<file path="config.mk">
export PLATFORM = asap7
export DESIGN_NAME = output_digit_unit
export DESIGN_NICKNAME = d
export VERILOG_FILES = /design/src/rtl/output_digit_unit.sv
export SDC_FILE = /design/constraint.sdc
export NUM_CORES = 1
export LEC_CHECK = 0
export BUFFER_PORTS_ARGS = -buffer_cell BUFx4_ASAP7_75t_R
export CAP_MARGIN = 10
export CORE_MARGIN = 0.75
export CORE_UTILIZATION = 45
export CORNER = BC
export DETAILED_ROUTE_END_ITERATION = 6
export GPL_TIMING_DRIVEN = 0
export PLACE_DENSITY_LB_ADDON = 0.05
export SLEW_MARGIN = 20
export SYNTH_ARGS = -nofsm -noshare
export SYNTH_HDL_FRONTEND = slang
export SYNTH_SLANG_ARGS = --single-unit
</file>
<file path="constraint.sdc">
# times in ps, capacitances in fF
create_clock -name clk -period 550 [get_ports clk]
set_clock_uncertainty 20 [all_clocks]
set_input_delay 110 -clock clk [delete_from_list [all_inputs] [get_ports clk]]
set_output_delay 110 -clock clk [all_outputs]
set_load 0.5 [all_outputs]
</file>
<file path="src/rtl/output_digit_unit.sv">
// output_digit_unit: sequential double-dabble binary-to-BCD converter for the seven-segment display.
// Define OUTPUT_SIGNED_EN to treat output_data as two's complement and report the sign on negative.
module output_digit_unit #(
    parameter int DATA_WIDTH = 32,
    parameter int DIGIT_CNT = 8,
    parameter int BCD_DIGITS = 10,
    parameter int DIGIT_RADIX_WIDTH = 4,
    parameter logic [DIGIT_RADIX_WIDTH-1:0] BLANK_CODE = 4'hF
) (
    input  logic clk,
    input  logic rst,
    input  logic output_enable,
    input  logic [DATA_WIDTH-1:0] output_data,
    output logic busy,
    output logic output_complete,
    output logic [DIGIT_CNT*DIGIT_RADIX_WIDTH-1:0] display_digits,
    output logic [3:0] digit_count,
    output logic overflow_9th,
    output logic overflow_10th,
    output logic negative
);
    localparam int BW = BCD_DIGITS * 4;
    localparam int CW = $clog2(DATA_WIDTH + 1);
    typedef enum logic [1:0] {IDLE, CONVERT, FINISH} state_t;
    state_t r_state;
    logic [DATA_WIDTH-1:0] r_op;
    logic [BW-1:0] r_bcd;
    logic [CW-1:0] r_cnt;
    logic r_busy, r_done, r_ovf9, r_ovf10;
    logic [DIGIT_CNT*DIGIT_RADIX_WIDTH-1:0] r_disp;
    logic [3:0] r_count;
    logic [DATA_WIDTH-1:0] w_mag;
    logic [BW-1:0] w_adj;
    logic [3:0] w_count;
    logic [DIGIT_CNT*DIGIT_RADIX_WIDTH-1:0] w_disp;
`ifdef OUTPUT_SIGNED_EN
    logic r_sign, r_neg;
    assign w_mag = output_data[DATA_WIDTH-1] ? {DATA_WIDTH{1'b0}} - output_data : output_data;
    assign negative = r_neg;
`else
    assign w_mag = output_data;
    assign negative = 1'b0;
`endif
    always_comb begin
        w_count = 4'd1;
        for (int i = 0; i < BCD_DIGITS; i++) begin
            w_adj[i*4+:4] = r_bcd[i*4+:4] >= 4'd5 ? r_bcd[i*4+:4] + 4'd3 : r_bcd[i*4+:4];
            if (i > 0 && r_bcd[i*4+:4] != 4'd0) w_count = 4'(i + 1);
        end
        for (int i = 0; i < DIGIT_CNT; i++)
            w_disp[i*DIGIT_RADIX_WIDTH+:DIGIT_RADIX_WIDTH] = 4'(i) >= w_count ? BLANK_CODE : DIGIT_RADIX_WIDTH'(r_bcd[i*4+:4]);
    end
    always_ff @(posedge clk) begin
        if (rst) begin
            r_state <= IDLE;
            r_op <= '0;
            r_bcd <= '0;
            r_cnt <= '0;
            r_busy <= 1'b0;
            r_done <= 1'b0;
            r_disp <= {{(DIGIT_CNT-1){BLANK_CODE}}, DIGIT_RADIX_WIDTH'(0)};
            r_count <= 4'd1;
            r_ovf9 <= 1'b0;
            r_ovf10 <= 1'b0;
`ifdef OUTPUT_SIGNED_EN
            r_sign <= 1'b0;
            r_neg <= 1'b0;
`endif
        end else begin
            r_done <= 1'b0;
            case (r_state)
                IDLE: if (output_enable) begin
                    r_op <= w_mag;
                    r_bcd <= '0;
                    r_cnt <= '0;
                    r_busy <= 1'b1;
                    r_state <= CONVERT;
`ifdef OUTPUT_SIGNED_EN
                    r_sign <= output_data[DATA_WIDTH-1];
`endif
                end
                CONVERT: begin
                    {r_bcd, r_op} <= {w_adj, r_op} << 1;
                    r_cnt <= r_cnt + 1'b1;
                    if (r_cnt == CW'(DATA_WIDTH - 1)) r_state <= FINISH;
                end
                FINISH: begin
                    r_disp <= w_disp;
                    r_count <= w_count;
                    r_ovf9 <= w_count >= 4'd9;
                    r_ovf10 <= w_count == 4'd10;
`ifdef OUTPUT_SIGNED_EN
                    r_neg <= r_sign;
`endif
                    r_done <= 1'b1;
                    r_busy <= 1'b0;
                    r_state <= IDLE;
                end
                default: r_state <= IDLE;
            endcase
        end
    end
    assign busy = r_busy;
    assign output_complete = r_done;
    assign display_digits = r_disp;
    assign digit_count = r_count;
    assign overflow_9th = r_ovf9;
    assign overflow_10th = r_ovf10;
endmodule
</file>
==> metrics.txt, run 1 <==
# TYPE chip_impl_metric gauge
chip_impl_info{name="status",value="completed"} 1
chip_impl_metric{name="initial_core_util",unit="%"} 45.9
chip_impl_metric{name="cts_post_setup_buffers_inserted",unit=""} 0
chip_impl_metric{name="synthesis.nets",unit=""} 691
chip_impl_metric{name="layout-drive-gt1-share",unit="%"} 38.0
chip_impl_metric{name="finalWorstSetupSlack",unit="ps"} 288
chip_impl_metric{name="worstSkewPairLatency",unit="ps"} 63
chip_impl_metric{name="port_buffers",unit=""} 74
chip_impl_info{name="min_path_type",value="flop to flop"} 1
chip_impl_info{name="hp-start",value="display_digits[21]"} 1
chip_impl_metric{name="totalNegativeSetupSlack",unit="ps"} 0
chip_impl_metric{name="grt_first_pass_wirelength",unit="µm"} 2830
chip_impl_metric{name="required",unit="ps"} 420
chip_impl_metric{name="seq_area_frac_synth",unit="%"} 39.8
chip_impl_metric{name="finalWirelength",unit="µm"} 1750
chip_impl_metric{name="drv.max_cap_violation_count",unit=""} 0
chip_impl_metric{name="static-leakage-power",unit="nW"} 70.9
chip_impl_metric{name="grt_max_degree",unit=""} 17
chip_impl_metric{name="postSynth.asyncResetShare",unit="%"} 0
chip_impl_metric{name="synth_xor_area_share",unit="%"} 1.64
chip_impl_metric{name="worst_slew_margin_rel",unit="%"} 66.1
chip_impl_metric{name="synth.distinct_cells",unit=""} 38
chip_impl_metric{name="detailedPlacementHpwl",unit="µm"} 1250
chip_impl_metric{name="area_delta_synth_final",unit="%"} 18.0
chip_impl_info{name="dominant_combinational_cell_family_by_area_after_synthesis",value="compound AO/OA/AOI/OAI gates"} 1
chip_impl_metric{name="post_cts.resized_instances",unit=""} 0
chip_impl_metric{name="antenna_violating_nets_post_route",unit=""} 0
chip_impl_metric{name="worst_setup_hold_path_clk_slew",unit="ps"} 11
chip_impl_metric{name="timing_hold_violations_final",unit=""} 0
chip_impl_metric{name="routedWlPerCell",unit="µm"} 2.02
chip_impl_info{name="r2r-start",value="r_bcd[35]"} 1
chip_impl_metric{name="worst_max_slew_pin_slew",unit="ps"} 108
chip_impl_metric{name="die_width",unit="µm"} 15.5
chip_impl_metric{name="dp_worst_setup_slack",unit="ps"} 246
chip_impl_metric{name="timing_max_transition_violations_final",unit=""} 0
chip_impl_metric{name="gpl.final_weighted_congestion",unit=""} 0.545
chip_impl_metric{name="n_antenna_cell",unit=""} 0
chip_impl_metric{name="dr_total_vias",unit=""} 6054
chip_impl_metric{name="dieHeight",unit="µm"} 15.5
chip_impl_metric{name="clockBufferDepth",unit=""} 2
chip_impl_metric{name="crit_path_max_incr_delay",unit="ps"} 45
chip_impl_info{name="critPathSlowestCell",value="DFFHQNx1"} 1
chip_impl_metric{name="core.rowCount",unit=""} 51
chip_impl_metric{name="cts_made_buffers",unit=""} 17
chip_impl_metric{name="use_m3",unit="%"} 19.1
chip_impl_metric{name="cellPowerDensity",unit="mW/mm²"} 7720
chip_impl_metric{name="ios",unit=""} 76
chip_impl_info{name="grt_setup_unrepaired",value="false"} 1
chip_impl_info{name="endpoint_kind",value="output pin"} 1
chip_impl_metric{name="fp.dieArea",unit="µm²"} 240
chip_impl_metric{name="cts_num_sinks",unit=""} 120
chip_impl_info{name="most_crowded_layer_after_global_routing",value="M2"} 1
chip_impl_metric{name="globalRoutem2Util",unit="%"} 20.4
chip_impl_metric{name="grt_use_total",unit="%"} 9.19
chip_impl_metric{name="multi_input_area",unit="µm²"} 43.5
chip_impl_metric{name="grt_overflow",unit=""} 0
chip_impl_info{name="root_cell_of_the_clock_tree",value="BUFx4"} 1
chip_impl_info{name="tritoncts",value="built"} 1
chip_impl_metric{name="synth.avg_cell_area",unit="µm²"} 0.134
chip_impl_metric{name="ys.warnings.count",unit=""} 1
chip_impl_info{name="crit_chain",value="INVx1 -> BUFx4"} 1
chip_impl_metric{name="routed_via_density",unit=""} 7.02
chip_impl_metric{name="htree_levels",unit=""} 4
chip_impl_metric{name="regToRegSetupSlack",unit="ps"} 323
chip_impl_metric{name="drt_iter0_markers",unit=""} 195
chip_impl_metric{name="highest_attainable_clock_frequency",unit="MHz"} 3810
chip_impl_metric{name="crit_arrival",unit="ps"} 132
chip_impl_metric{name="compound_gate_fraction_of_synth_area",unit="%"} 33.1
chip_impl_metric{name="route.detailed.drc",unit=""} 0
chip_impl_metric{name="core",unit="µm²"} 192
chip_impl_metric{name="mappedNetlistArea",unit="µm²"} 88.0
chip_impl_metric{name="hold_buffers",unit=""} 0
chip_impl_metric{name="seq_area",unit="µm²"} 35.0
chip_impl_metric{name="period_minus_slack",unit="ps"} 262
chip_impl_metric{name="path_max_fanout",unit=""} 2
chip_impl_info{name="setup.worst_path.start_class",value="flop"} 1
chip_impl_metric{name="yosys_register_bits",unit=""} 120
chip_impl_info{name="postSynth.topFlopCell",value="DFFHQNx1"} 1
chip_impl_metric{name="firstDrtPassIters",unit=""} 3
chip_impl_metric{name="nFillCells",unit=""} 1046
chip_impl_metric{name="final_count_of_negative_setup_slack_endpoints",unit=""} 0
chip_impl_info{name="critical_path.startpoint",value="display_digits[7]"} 1
chip_impl_metric{name="nNetsFinal",unit=""} 784
chip_impl_metric{name="area_share_of_fa_ha_maj_cells_after_synthesis",unit="%"} 0
chip_impl_metric{name="fin_crit_sh",unit="%"} 47.7
chip_impl_metric{name="post_synth_and_or_nand_nor_area_fraction",unit="%"} 14.8
chip_impl_metric{name="syn-instance-count",unit=""} 656
chip_impl_metric{name="groute.layer.m4.usage",unit="%"} 2.88
chip_impl_metric{name="vdd_ir_drop_max",unit="mV"} 2.59
chip_impl_metric{name="via_count_of_the_first_global_routing_pass",unit=""} 5939
chip_impl_info{name="worstSetupPathType",value="flop to output pin"} 1
==> metal layers <==
metal / part of all wire (%) / vias up / routed length [µm]
M4: 5.3 / 45 / 92
M7: 0 / - / 0
M6: 0 / 0 / 0
M3: 51 / 204 / 889
M1: - / 2466 / -
M2: 42 / 3339 / 731
M5: 1.9 / 0 / 33
==> kinds of logic (layout without fill, tap and decap cells) <==
kind of cell | Yosys count | count (layout)
compound gates | 232 | 232
xor+xnor | 9 | 9
buf+inv | 153 | 258
flops | 120 | 120
other cells | 1 | 1
simple gates | 141 | 141
==> registers in the layout (all words and copies together), names as in the netlist <==
signal and flops:
r_bcd 40, display_digits 32, r_op 32, r_cnt 6
digit_count 4, r_state 2, busy 1, output_complete 1
overflow_10th 1, overflow_9th 1
==> path summary, 6_finish.rpt <==
path | cells after the start | end
worst max register to register | 6 | display_digits[26]
worst max-delay path | 2 | display_digits[7]
worst min register to register | 1 | display_digits[21]
worst min-delay path | 1 | display_digits[21]
==> layout by cell type, fill, tap and decap left out, types with 2 or more instances in the layout <==
cell,count
BUFx2,51
AO22x1,4
AOI21x1,12
OAI21x1,16
BUFx6f,2
DFFHQNx1,120
AND3x1,14
NAND2x1,64
AND2x2,20
BUFx10,16
BUFx4f,12
BUFx12,4
INVx3,6
XNOR2x2,9
AO21x1,36
NOR2x1,9
AOI211x1,31
BUFx4,75
OA21x2,24
AND4x1,8
AND4x2,3
INVx1,79
AOI22x1,22
AO32x1,16
BUFx3,13
OR2x2,2
OA211x2,43
OAI22x1,20
OR3x1,13
OA22x2,4
AND5x1,3
==> through the flow <==
stage               hold WS, ps  std cells  area [µm²]  total power [mW]  utilization [%]
floorplan                  14.3        656        88.0             0.405                -
global placement           15.0        832        98.5             0.423             51.4
detailed placement         15.3        832        98.5             0.423             51.4
CTS                        15.6        863         104             0.806             54.1
global route               16.2        863         104             0.821             54.1
finish                     15.5        863         104             0.801             54.1
==> cell type report <==
| type | count | share of cell area, % |
|---|---|---|
| clock inverter | 4 | 0.281 |
| timing repair buffer | 74 | 7.27 |
| tie | 1 | 0.0421 |
| inverter | 81 | 3.47 |
| multi-input combinational | 382 | 41.9 |
| sequential | 120 | 33.7 |
| buffer | 72 | 5.63 |
| clock buffer | 27 | 4.82 |
| tap | 102 | 2.86 |
==> critical path: cells and delay by family (launching register included) <==
family                 cells  cell delay, ps
DFF                        1              45
buffers and inverters      2              26
==> where the power goes <==
part | total [mW] | leakage [nW] | switching (mW) | internal (mW)
Clock | 0.388 | 4.84 | 0.139 | 0.250
Sequential | 0.345 | 18.4 | 0.00545 | 0.340
Combinational | 0.0676 | 47.6 | 0.0373 | 0.0302
==> synth_stat cells, types with 2 or more instances <==
cell        n  area share, %
AO32x1     16            2.1
OA22x2      4           0.66
AND4x2      3           0.40
AOI211x1   31            6.2
BUFx6f      2           0.33
AND5x1      3           0.40
NOR2x1      9           0.89
DFFHQNx1  120             40
AND3x1     14            1.4
AO21x1     36            3.6
AOI21x1    12            1.6
OA21x2     24            2.8
BUFx3      13            1.3
BUFx2      51            4.2
AOI22x1    22            3.6
AND4x1      8           0.93
OR3x1      13            1.3
OAI22x1    20            3.3
AND2x2     20            2.0
BUFx4f      6           0.80
OA211x2    43            5.7
INVx1      79            3.9
INVx3       2           0.17
OR2x2       2           0.20
OAI21x1    16            2.1
XNOR2x2     9            1.6
AO22x1      4           0.60
NAND2x1    64            6.4
No activity file was read; power rests on OpenSTA's default activity.
==> run 2, diff against run 1 <==
- clock period: 550 -> 240 ps (I/O delays scaled with it)
==> metrics.txt, run 2 (same netlist as run 1, synthesis figures left out) <==
# TYPE chip_impl_metric gauge
chip_impl_info{name="hp-start",value="rst"} 1
chip_impl_metric{name="firstDrtPassIters",unit=""} 3
chip_impl_metric{name="htree_levels",unit=""} 4
chip_impl_metric{name="grt_overflow",unit=""} 0
chip_impl_metric{name="grt_use_total",unit="%"} 9.19
chip_impl_metric{name="port_buffers",unit=""} 74
chip_impl_metric{name="highest_attainable_clock_frequency",unit="MHz"} 4410
chip_impl_metric{name="antenna_violating_nets_post_route",unit=""} 0
chip_impl_info{name="root_cell_of_the_clock_tree",value="BUFx4"} 1
chip_impl_metric{name="core",unit="µm²"} 192
chip_impl_metric{name="r2r_cells",unit=""} 6
chip_impl_info{name="layout.cells.most_common_list",value="120 x DFFHQNx1, 79 x INVx1, 75 x BUFx4, 64 x NAND2x1, 61 x BUFx2"} 1
chip_impl_metric{name="die_width",unit="µm"} 15.5
chip_impl_metric{name="core.rowCount",unit=""} 51
chip_impl_info{name="grt_setup_unrepaired",value="false"} 1
chip_impl_metric{name="drv.max_cap_violation_count",unit=""} 0
chip_impl_metric{name="hold_buffers",unit=""} 3
chip_impl_metric{name="static-leakage-power",unit="nW"} 71.3
chip_impl_metric{name="via_count_of_the_first_global_routing_pass",unit=""} 5943
chip_impl_metric{name="post_cts.resized_instances",unit=""} 0
chip_impl_metric{name="routedWlPerCell",unit="µm"} 2.00
chip_impl_info{name="status",value="completed"} 1
chip_impl_info{name="critPathSlowestCell",value="DFFHQNx1"} 1
chip_impl_metric{name="cts_post_setup_buffers_inserted",unit=""} 0
chip_impl_metric{name="finalWirelength",unit="µm"} 1750
chip_impl_metric{name="worst_max_slew_pin_slew",unit="ps"} 108
chip_impl_metric{name="drt_iter0_markers",unit=""} 188
chip_impl_metric{name="grt_first_pass_wirelength",unit="µm"} 2840
chip_impl_metric{name="route.detailed.drc",unit=""} 0
chip_impl_metric{name="fin_crit_sh",unit="%"} 94.6
chip_impl_metric{name="period_minus_slack",unit="ps"} 227
chip_impl_metric{name="initial_core_util",unit="%"} 45.9
chip_impl_metric{name="timing_hold_violations_final",unit=""} 0
chip_impl_metric{name="regToRegSetupSlack",unit="ps"} 13
chip_impl_info{name="min_path_type",value="input pin to flop"} 1
chip_impl_metric{name="dr_total_vias",unit=""} 6096
chip_impl_info{name="endpoint_kind",value="flop"} 1
chip_impl_info{name="final_common_cell",value="DFFHQNx1"} 1
chip_impl_metric{name="clockBufferDepth",unit=""} 2
chip_impl_metric{name="layout-drive-gt1-share",unit="%"} 38.8
chip_impl_info{name="worstSetupPathType",value="flop to flop"} 1
chip_impl_metric{name="worstSkewPairLatency",unit="ps"} 63
chip_impl_metric{name="vdd_ir_drop_max",unit="mV"} 6.26
chip_impl_info{name="r2r-start",value="r_bcd[35]"} 1
chip_impl_metric{name="required",unit="ps"} 267
chip_impl_metric{name="detailedPlacementHpwl",unit="µm"} 1250
chip_impl_metric{name="m3_wirelength",unit="µm"} 894
chip_impl_metric{name="instances_no_fill",unit=""} 873
chip_impl_metric{name="place.detailed.instances",unit=""} 832
chip_impl_metric{name="routed_via_density",unit=""} 6.98
chip_impl_metric{name="fp.dieArea",unit="µm²"} 240
chip_impl_info{name="tritoncts",value="built"} 1
chip_impl_metric{name="cellPowerDensity",unit="mW/mm²"} 17600
chip_impl_metric{name="m4RoutedLength",unit="µm"} 96
chip_impl_metric{name="n_antenna_cell",unit=""} 0
chip_impl_metric{name="post-layout-total-power",unit="mW"} 1.84
chip_impl_info{name="registers.top_by_ff_count",value="r_bcd"} 1
chip_impl_metric{name="worst_slew_margin_rel",unit="%"} 66.3
chip_impl_metric{name="crit_path_max_incr_delay",unit="ps"} 53
chip_impl_info{name="setup.worst_path.start_class",value="flop"} 1
chip_impl_info{name="crit_chain",value="AND4x1 -> BUFx6f -> AND2x4 -> AOI221x1 -> AO32x2 -> AOI22x1"} 1
chip_impl_metric{name="area_delta_synth_final",unit="%"} 18.8
chip_impl_metric{name="ios",unit=""} 76
chip_impl_metric{name="gpl.final_weighted_congestion",unit=""} 0.545
chip_impl_info{name="rr_endpoint",value="display_digits[26]"} 1
chip_impl_metric{name="crit_arrival",unit="ps"} 254
chip_impl_info{name="worst_hold_path.endpoint",value="r_op[1]"} 1
chip_impl_metric{name="whs_path_cells",unit=""} 3
chip_impl_metric{name="largest_reg_flops",unit=""} 40
chip_impl_metric{name="final.hold.worst_slack",unit="ps"} 0.465
chip_impl_metric{name="wirelength_m2",unit="µm"} 723
chip_impl_metric{name="final_count_of_negative_setup_slack_endpoints",unit=""} 0
chip_impl_metric{name="timing_max_transition_violations_final",unit=""} 0
chip_impl_metric{name="path_max_fanout",unit=""} 7
chip_impl_metric{name="grt_max_degree",unit=""} 17
chip_impl_metric{name="cts_num_sinks",unit=""} 120
chip_impl_metric{name="cts_made_buffers",unit=""} 17
chip_impl_metric{name="nNetsFinal",unit=""} 794
chip_impl_metric{name="dieHeight",unit="µm"} 15.5
chip_impl_metric{name="worst_setup_hold_path_clk_slew",unit="ps"} 11
==> run 2: cell types whose count changed in the layout (fill, tap and decap cells not counted) <==
cell | before | now
BUFx2 | 51 | 61
==> run 2: power breakdown <==
group	internal (mW)	leakage, nW	total [mW]	switching [mW]
clock network	0.572	4.84	0.889	0.317
registers	0.779	18.4	0.792	0.0125
logic	0.0721	48.0	0.158	0.0861
==> run 2: area by class of cell <==
| cell class | count | area, µm² |
|---|---|---|
| fill | 1042 | 87.3 |
| multi-input combinational | 382 | 43.5 |
| sequential | 120 | 35.0 |
| timing repair buffer | 84 | 8.28 |
| buffer | 72 | 5.85 |
| clock buffer | 27 | 5.00 |
| inverter | 81 | 3.60 |
| tap | 102 | 2.97 |
| clock inverter | 4 | 0.292 |
| tie | 1 | 0.0437 |
==> run 2: worst max path at each step <==
stage                                     to  slack [ps]  cells after the start       from
after global routing      display_digits[24]           7                      6  r_bcd[35]
after floorplan           display_digits[24]          36                      7  r_bcd[34]
after detailed placement           r_bcd[22]          -2                      6        rst
after global placement             r_bcd[34]         0.6                      6        rst
after CTS                 display_digits[26]          13                      6  r_bcd[35]
final                     display_digits[26]          13                      6  r_bcd[35]
==> run 2: metrics by stage <==
stage / worst slack [ps] / area, µm² / TNS [ps] / utilization (%)
finish: 13.1 / 105 / 0 / 54.5
CTS: 13.1 / 104 / 0 / 54.2
floorplan: 35.9 / 88.0 / 0 / -
detailed placement: -2.00 / 98.5 / -9.14 / 51.4
global route: 7.12 / 105 / 0 / 54.5
global placement: 0.595 / 98.5 / 0 / 51.4
==> run 2: worst max-delay path, delay by kind of cell (launching register included) <==
| family | cells | cell delay [ps] |
|---|---|---|
| compound gates | 3 | 72 |
| buf+inv | 1 | 19 |
| flops | 1 | 53 |
| simple gates | 2 | 45 |
==> run 2: per-layer routing <==
metal	global-route usage, %	up-vias	share of wire (%)
M1	-	2486	-
M2	20.5	3350	41
M3	19.1	215	51
M4	2.80	45	5.5
M5	2.24	0	1.9
M6	0	0	0
M7	0	-	0
==> run 3, diff against run 2 <==
- BUFFER_PORTS_ARGS: -buffer_cell BUFx4_ASAP7_75t_R -> -buffer_cell BUFx2_ASAP7_75t_R
- CORE_UTILIZATION: 45 -> 53
- MAX_ROUTING_LAYER: unset -> M5
==> metrics.txt, run 3 (same netlist as run 1, synthesis figures left out) <==
# TYPE chip_impl_metric gauge
chip_impl_info{name="rr_endpoint",value="display_digits[27]"} 1
chip_impl_metric{name="n_antenna_cell",unit=""} 0
chip_impl_metric{name="fin_crit_sh",unit="%"} 94.2
chip_impl_metric{name="routed_via_density",unit=""} 6.94
chip_impl_metric{name="finalWirelength",unit="µm"} 1700
chip_impl_metric{name="power.net_switching",unit="mW"} 0.416
chip_impl_metric{name="drv.max_cap_violation_count",unit=""} 0
chip_impl_info{name="crit_chain",value="AND4x1 -> BUFx6f -> AND2x4 -> AOI221x1 -> AO32x2 -> AOI22x1"} 1
chip_impl_info{name="grt_setup_unrepaired",value="false"} 1
chip_impl_info{name="final_common_cell",value="BUFx2"} 1
chip_impl_metric{name="fp.dieArea",unit="µm²"} 207
chip_impl_metric{name="worst_slew_margin_rel",unit="%"} 68.0
chip_impl_info{name="worstSetupPathType",value="flop to flop"} 1
chip_impl_metric{name="placed_cell_area",unit="µm²"} 96.2
chip_impl_metric{name="regToRegSetupSlack",unit="ps"} 14
chip_impl_metric{name="place.detailed.instances",unit=""} 824
chip_impl_metric{name="post-layout-total-power",unit="mW"} 1.87
chip_impl_metric{name="drt_iter0_markers",unit=""} 149
chip_impl_metric{name="intPower",unit="mW"} 1.45
chip_impl_metric{name="power_frac_comb",unit="%"} 8.5
chip_impl_metric{name="nNetsFinal",unit=""} 820
chip_impl_metric{name="netSwitchingFraction",unit="%"} 22.2
chip_impl_metric{name="final_area",unit="µm²"} 104
chip_impl_metric{name="share_clk_of_total_power",unit="%"} 49.1
chip_impl_metric{name="vdd_ir_drop_max",unit="mV"} 5.79
chip_impl_metric{name="worst_max_slew_pin_slew",unit="ps"} 103
chip_impl_info{name="critical_path.startpoint",value="r_bcd[35]"} 1
chip_impl_info{name="critPathSlowestCell",value="DFFHQNx1"} 1
chip_impl_info{name="registers.top_by_ff_count",value="r_bcd"} 1
chip_impl_metric{name="crit_arrival",unit="ps"} 254
chip_impl_metric{name="largest_reg_flops",unit=""} 40
chip_impl_metric{name="crit_path_max_incr_delay",unit="ps"} 53
chip_impl_info{name="critPathCapture",value="display_digits[27]"} 1
chip_impl_info{name="crit_family",value="compound AO/OA/AOI/OAI gates"} 1
chip_impl_metric{name="die_width",unit="µm"} 14.4
chip_impl_metric{name="grt_first_pass_wirelength",unit="µm"} 2770
chip_impl_metric{name="worst-path-stages",unit=""} 6
chip_impl_metric{name="ios",unit=""} 76
chip_impl_metric{name="htree_levels",unit=""} 4
chip_impl_metric{name="timing_hold_violations_final",unit=""} 0
chip_impl_metric{name="grt_use_total",unit="%"} 13.3
chip_impl_info{name="status",value="completed"} 1
chip_impl_info{name="min_path_type",value="input pin to flop"} 1
chip_impl_metric{name="highest_attainable_clock_frequency",unit="MHz"} 4430
chip_impl_metric{name="layout-drive-gt1-share",unit="%"} 40.8
chip_impl_metric{name="worst_setup_hold_path_clk_slew",unit="ps"} 11
chip_impl_metric{name="final.hold.worst_slack",unit="ps"} 8.52
chip_impl_metric{name="r2r_cells",unit=""} 6
chip_impl_metric{name="route.detailed.drc",unit=""} 0
chip_impl_metric{name="sequentialPowerShare",unit="%"} 42.4
chip_impl_metric{name="timing_max_transition_violations_final",unit=""} 0
chip_impl_metric{name="gpl.final_weighted_congestion",unit=""} 0.583
chip_impl_metric{name="antenna_violating_nets_post_route",unit=""} 0
chip_impl_info{name="tritoncts",value="built"} 1
chip_impl_metric{name="path_max_fanout",unit=""} 7
chip_impl_metric{name="whs_path_cells",unit=""} 4
chip_impl_info{name="r2r-start",value="r_bcd[35]"} 1
chip_impl_metric{name="cp_buf_inv_count",unit=""} 1
chip_impl_metric{name="dr_total_vias",unit=""} 6185
chip_impl_metric{name="cellPowerDensity",unit="mW/mm²"} 17900
chip_impl_info{name="setup.worst_path.start_class",value="flop"} 1
chip_impl_metric{name="firstDrtPassIters",unit=""} 4
chip_impl_info{name="endpoint_kind",value="flop"} 1
chip_impl_info{name="root_cell_of_the_clock_tree",value="BUFx4"} 1
chip_impl_metric{name="totalNegativeSetupSlack",unit="ps"} 0
chip_impl_metric{name="clockBufferDepth",unit=""} 2
chip_impl_metric{name="core.rowCount",unit=""} 47
chip_impl_metric{name="routedWlPerCell",unit="µm"} 1.91
chip_impl_metric{name="grt_max_degree",unit=""} 17
chip_impl_metric{name="final_count_of_negative_setup_slack_endpoints",unit=""} 0
chip_impl_metric{name="port_buffers",unit=""} 74
chip_impl_metric{name="grt_overflow",unit=""} 0
chip_impl_metric{name="initial_core_util",unit="%"} 54.0
chip_impl_metric{name="worstSkewPairLatency",unit="ps"} 62
chip_impl_metric{name="instances_no_fill",unit=""} 891
chip_impl_metric{name="cts_num_sinks",unit=""} 120
chip_impl_metric{name="static-leakage-power",unit="nW"} 68.5
chip_impl_metric{name="required",unit="ps"} 268
chip_impl_metric{name="dieHeight",unit="µm"} 14.4
chip_impl_metric{name="cts_made_buffers",unit=""} 17
chip_impl_metric{name="area_delta_synth_final",unit="%"} 18.5
chip_impl_metric{name="core",unit="µm²"} 163
chip_impl_metric{name="via_count_of_the_first_global_routing_pass",unit=""} 6042
chip_impl_metric{name="period_minus_slack",unit="ps"} 226
chip_impl_metric{name="detailedPlacementHpwl",unit="µm"} 1200
chip_impl_info{name="layout.cells.most_common_list",value="164 x BUFx2, 120 x DFFHQNx1, 79 x INVx1, 64 x NAND2x1, 43 x OA211x2"} 1
==> run 3: cell count changes in the layout (fill, tap and decap cells not counted) <==
| cell | delta |
|---|---|
| BUFx2 | +103 |
| BUFx24 | +1 |
| BUFx4 | -74 |
| BUFx4f | -4 |
==> run 3: per-layer routing <==
layer | wire length (µm) | global-route usage (%)
M3 | 895 | 22.1
M6 | 0 | -
M2 | 681 | 22.2
M7 | 0 | -
M5 | 37 | 2.86
M4 | 84 | 2.32
==> run 3: worst min-delay path, cell delays in order <==
cell and delay (ps):
BUFx2 11, BUFx2 15, AO21x1 14, AND2x2 13
==> run 3: worst min-delay path by stage <==
stage,from,endpoint,slack (ps)
after floorplan,display_digits[12],display_digits[12],14
after global placement,display_digits[28],display_digits[28],15
after detailed placement,display_digits[13],display_digits[13],15
after CTS,output_enable,busy,7
after global routing,output_enable,busy,5
final,output_enable,busy,9
==> run 3: power groups by stage <==
stage          sequential, mW  combinational, mW  clock (mW)
6_report                0.792              0.159       0.919
5_1_grt                 0.792              0.167       0.952
4_1_cts                 0.792              0.160       0.924
3_5_place_dp            0.814              0.146           0
3_3_place_gp            0.814              0.145           0
2_1_floorplan           0.812              0.116           0
==> run 3: timing repair <==
action                                 CTS  global route
resized for setup                        0             0
setup buffers                            0             0
endpoints found under the hold margin   33             0
hold buffers                            36             0
==> run 3: area by class of cell <==
| type | count | area (µm²) |
|---|---|---|
| Fill cell | 865 | 58.8 |
| Inverter | 81 | 3.60 |
| Tap cell | 94 | 2.74 |
| Timing Repair Buffer | 110 | 8.02 |
| Buffer | 72 | 5.85 |
| Multi-Input combinational cell | 382 | 43.5 |
| Tie cell | 1 | 0.0437 |
| Sequential cell | 120 | 35.0 |
| Clock inverter | 4 | 0.292 |
| Clock buffer | 27 | 5.19 |
==> run 3: through the flow <==
stage               util [%]  worst slack (ps)
floorplan                  -              35.9
global placement        59.0              6.45
detailed placement      59.0              5.14
CTS                     63.9              14.5
global route            63.9              6.60
finish                  63.9              14.0
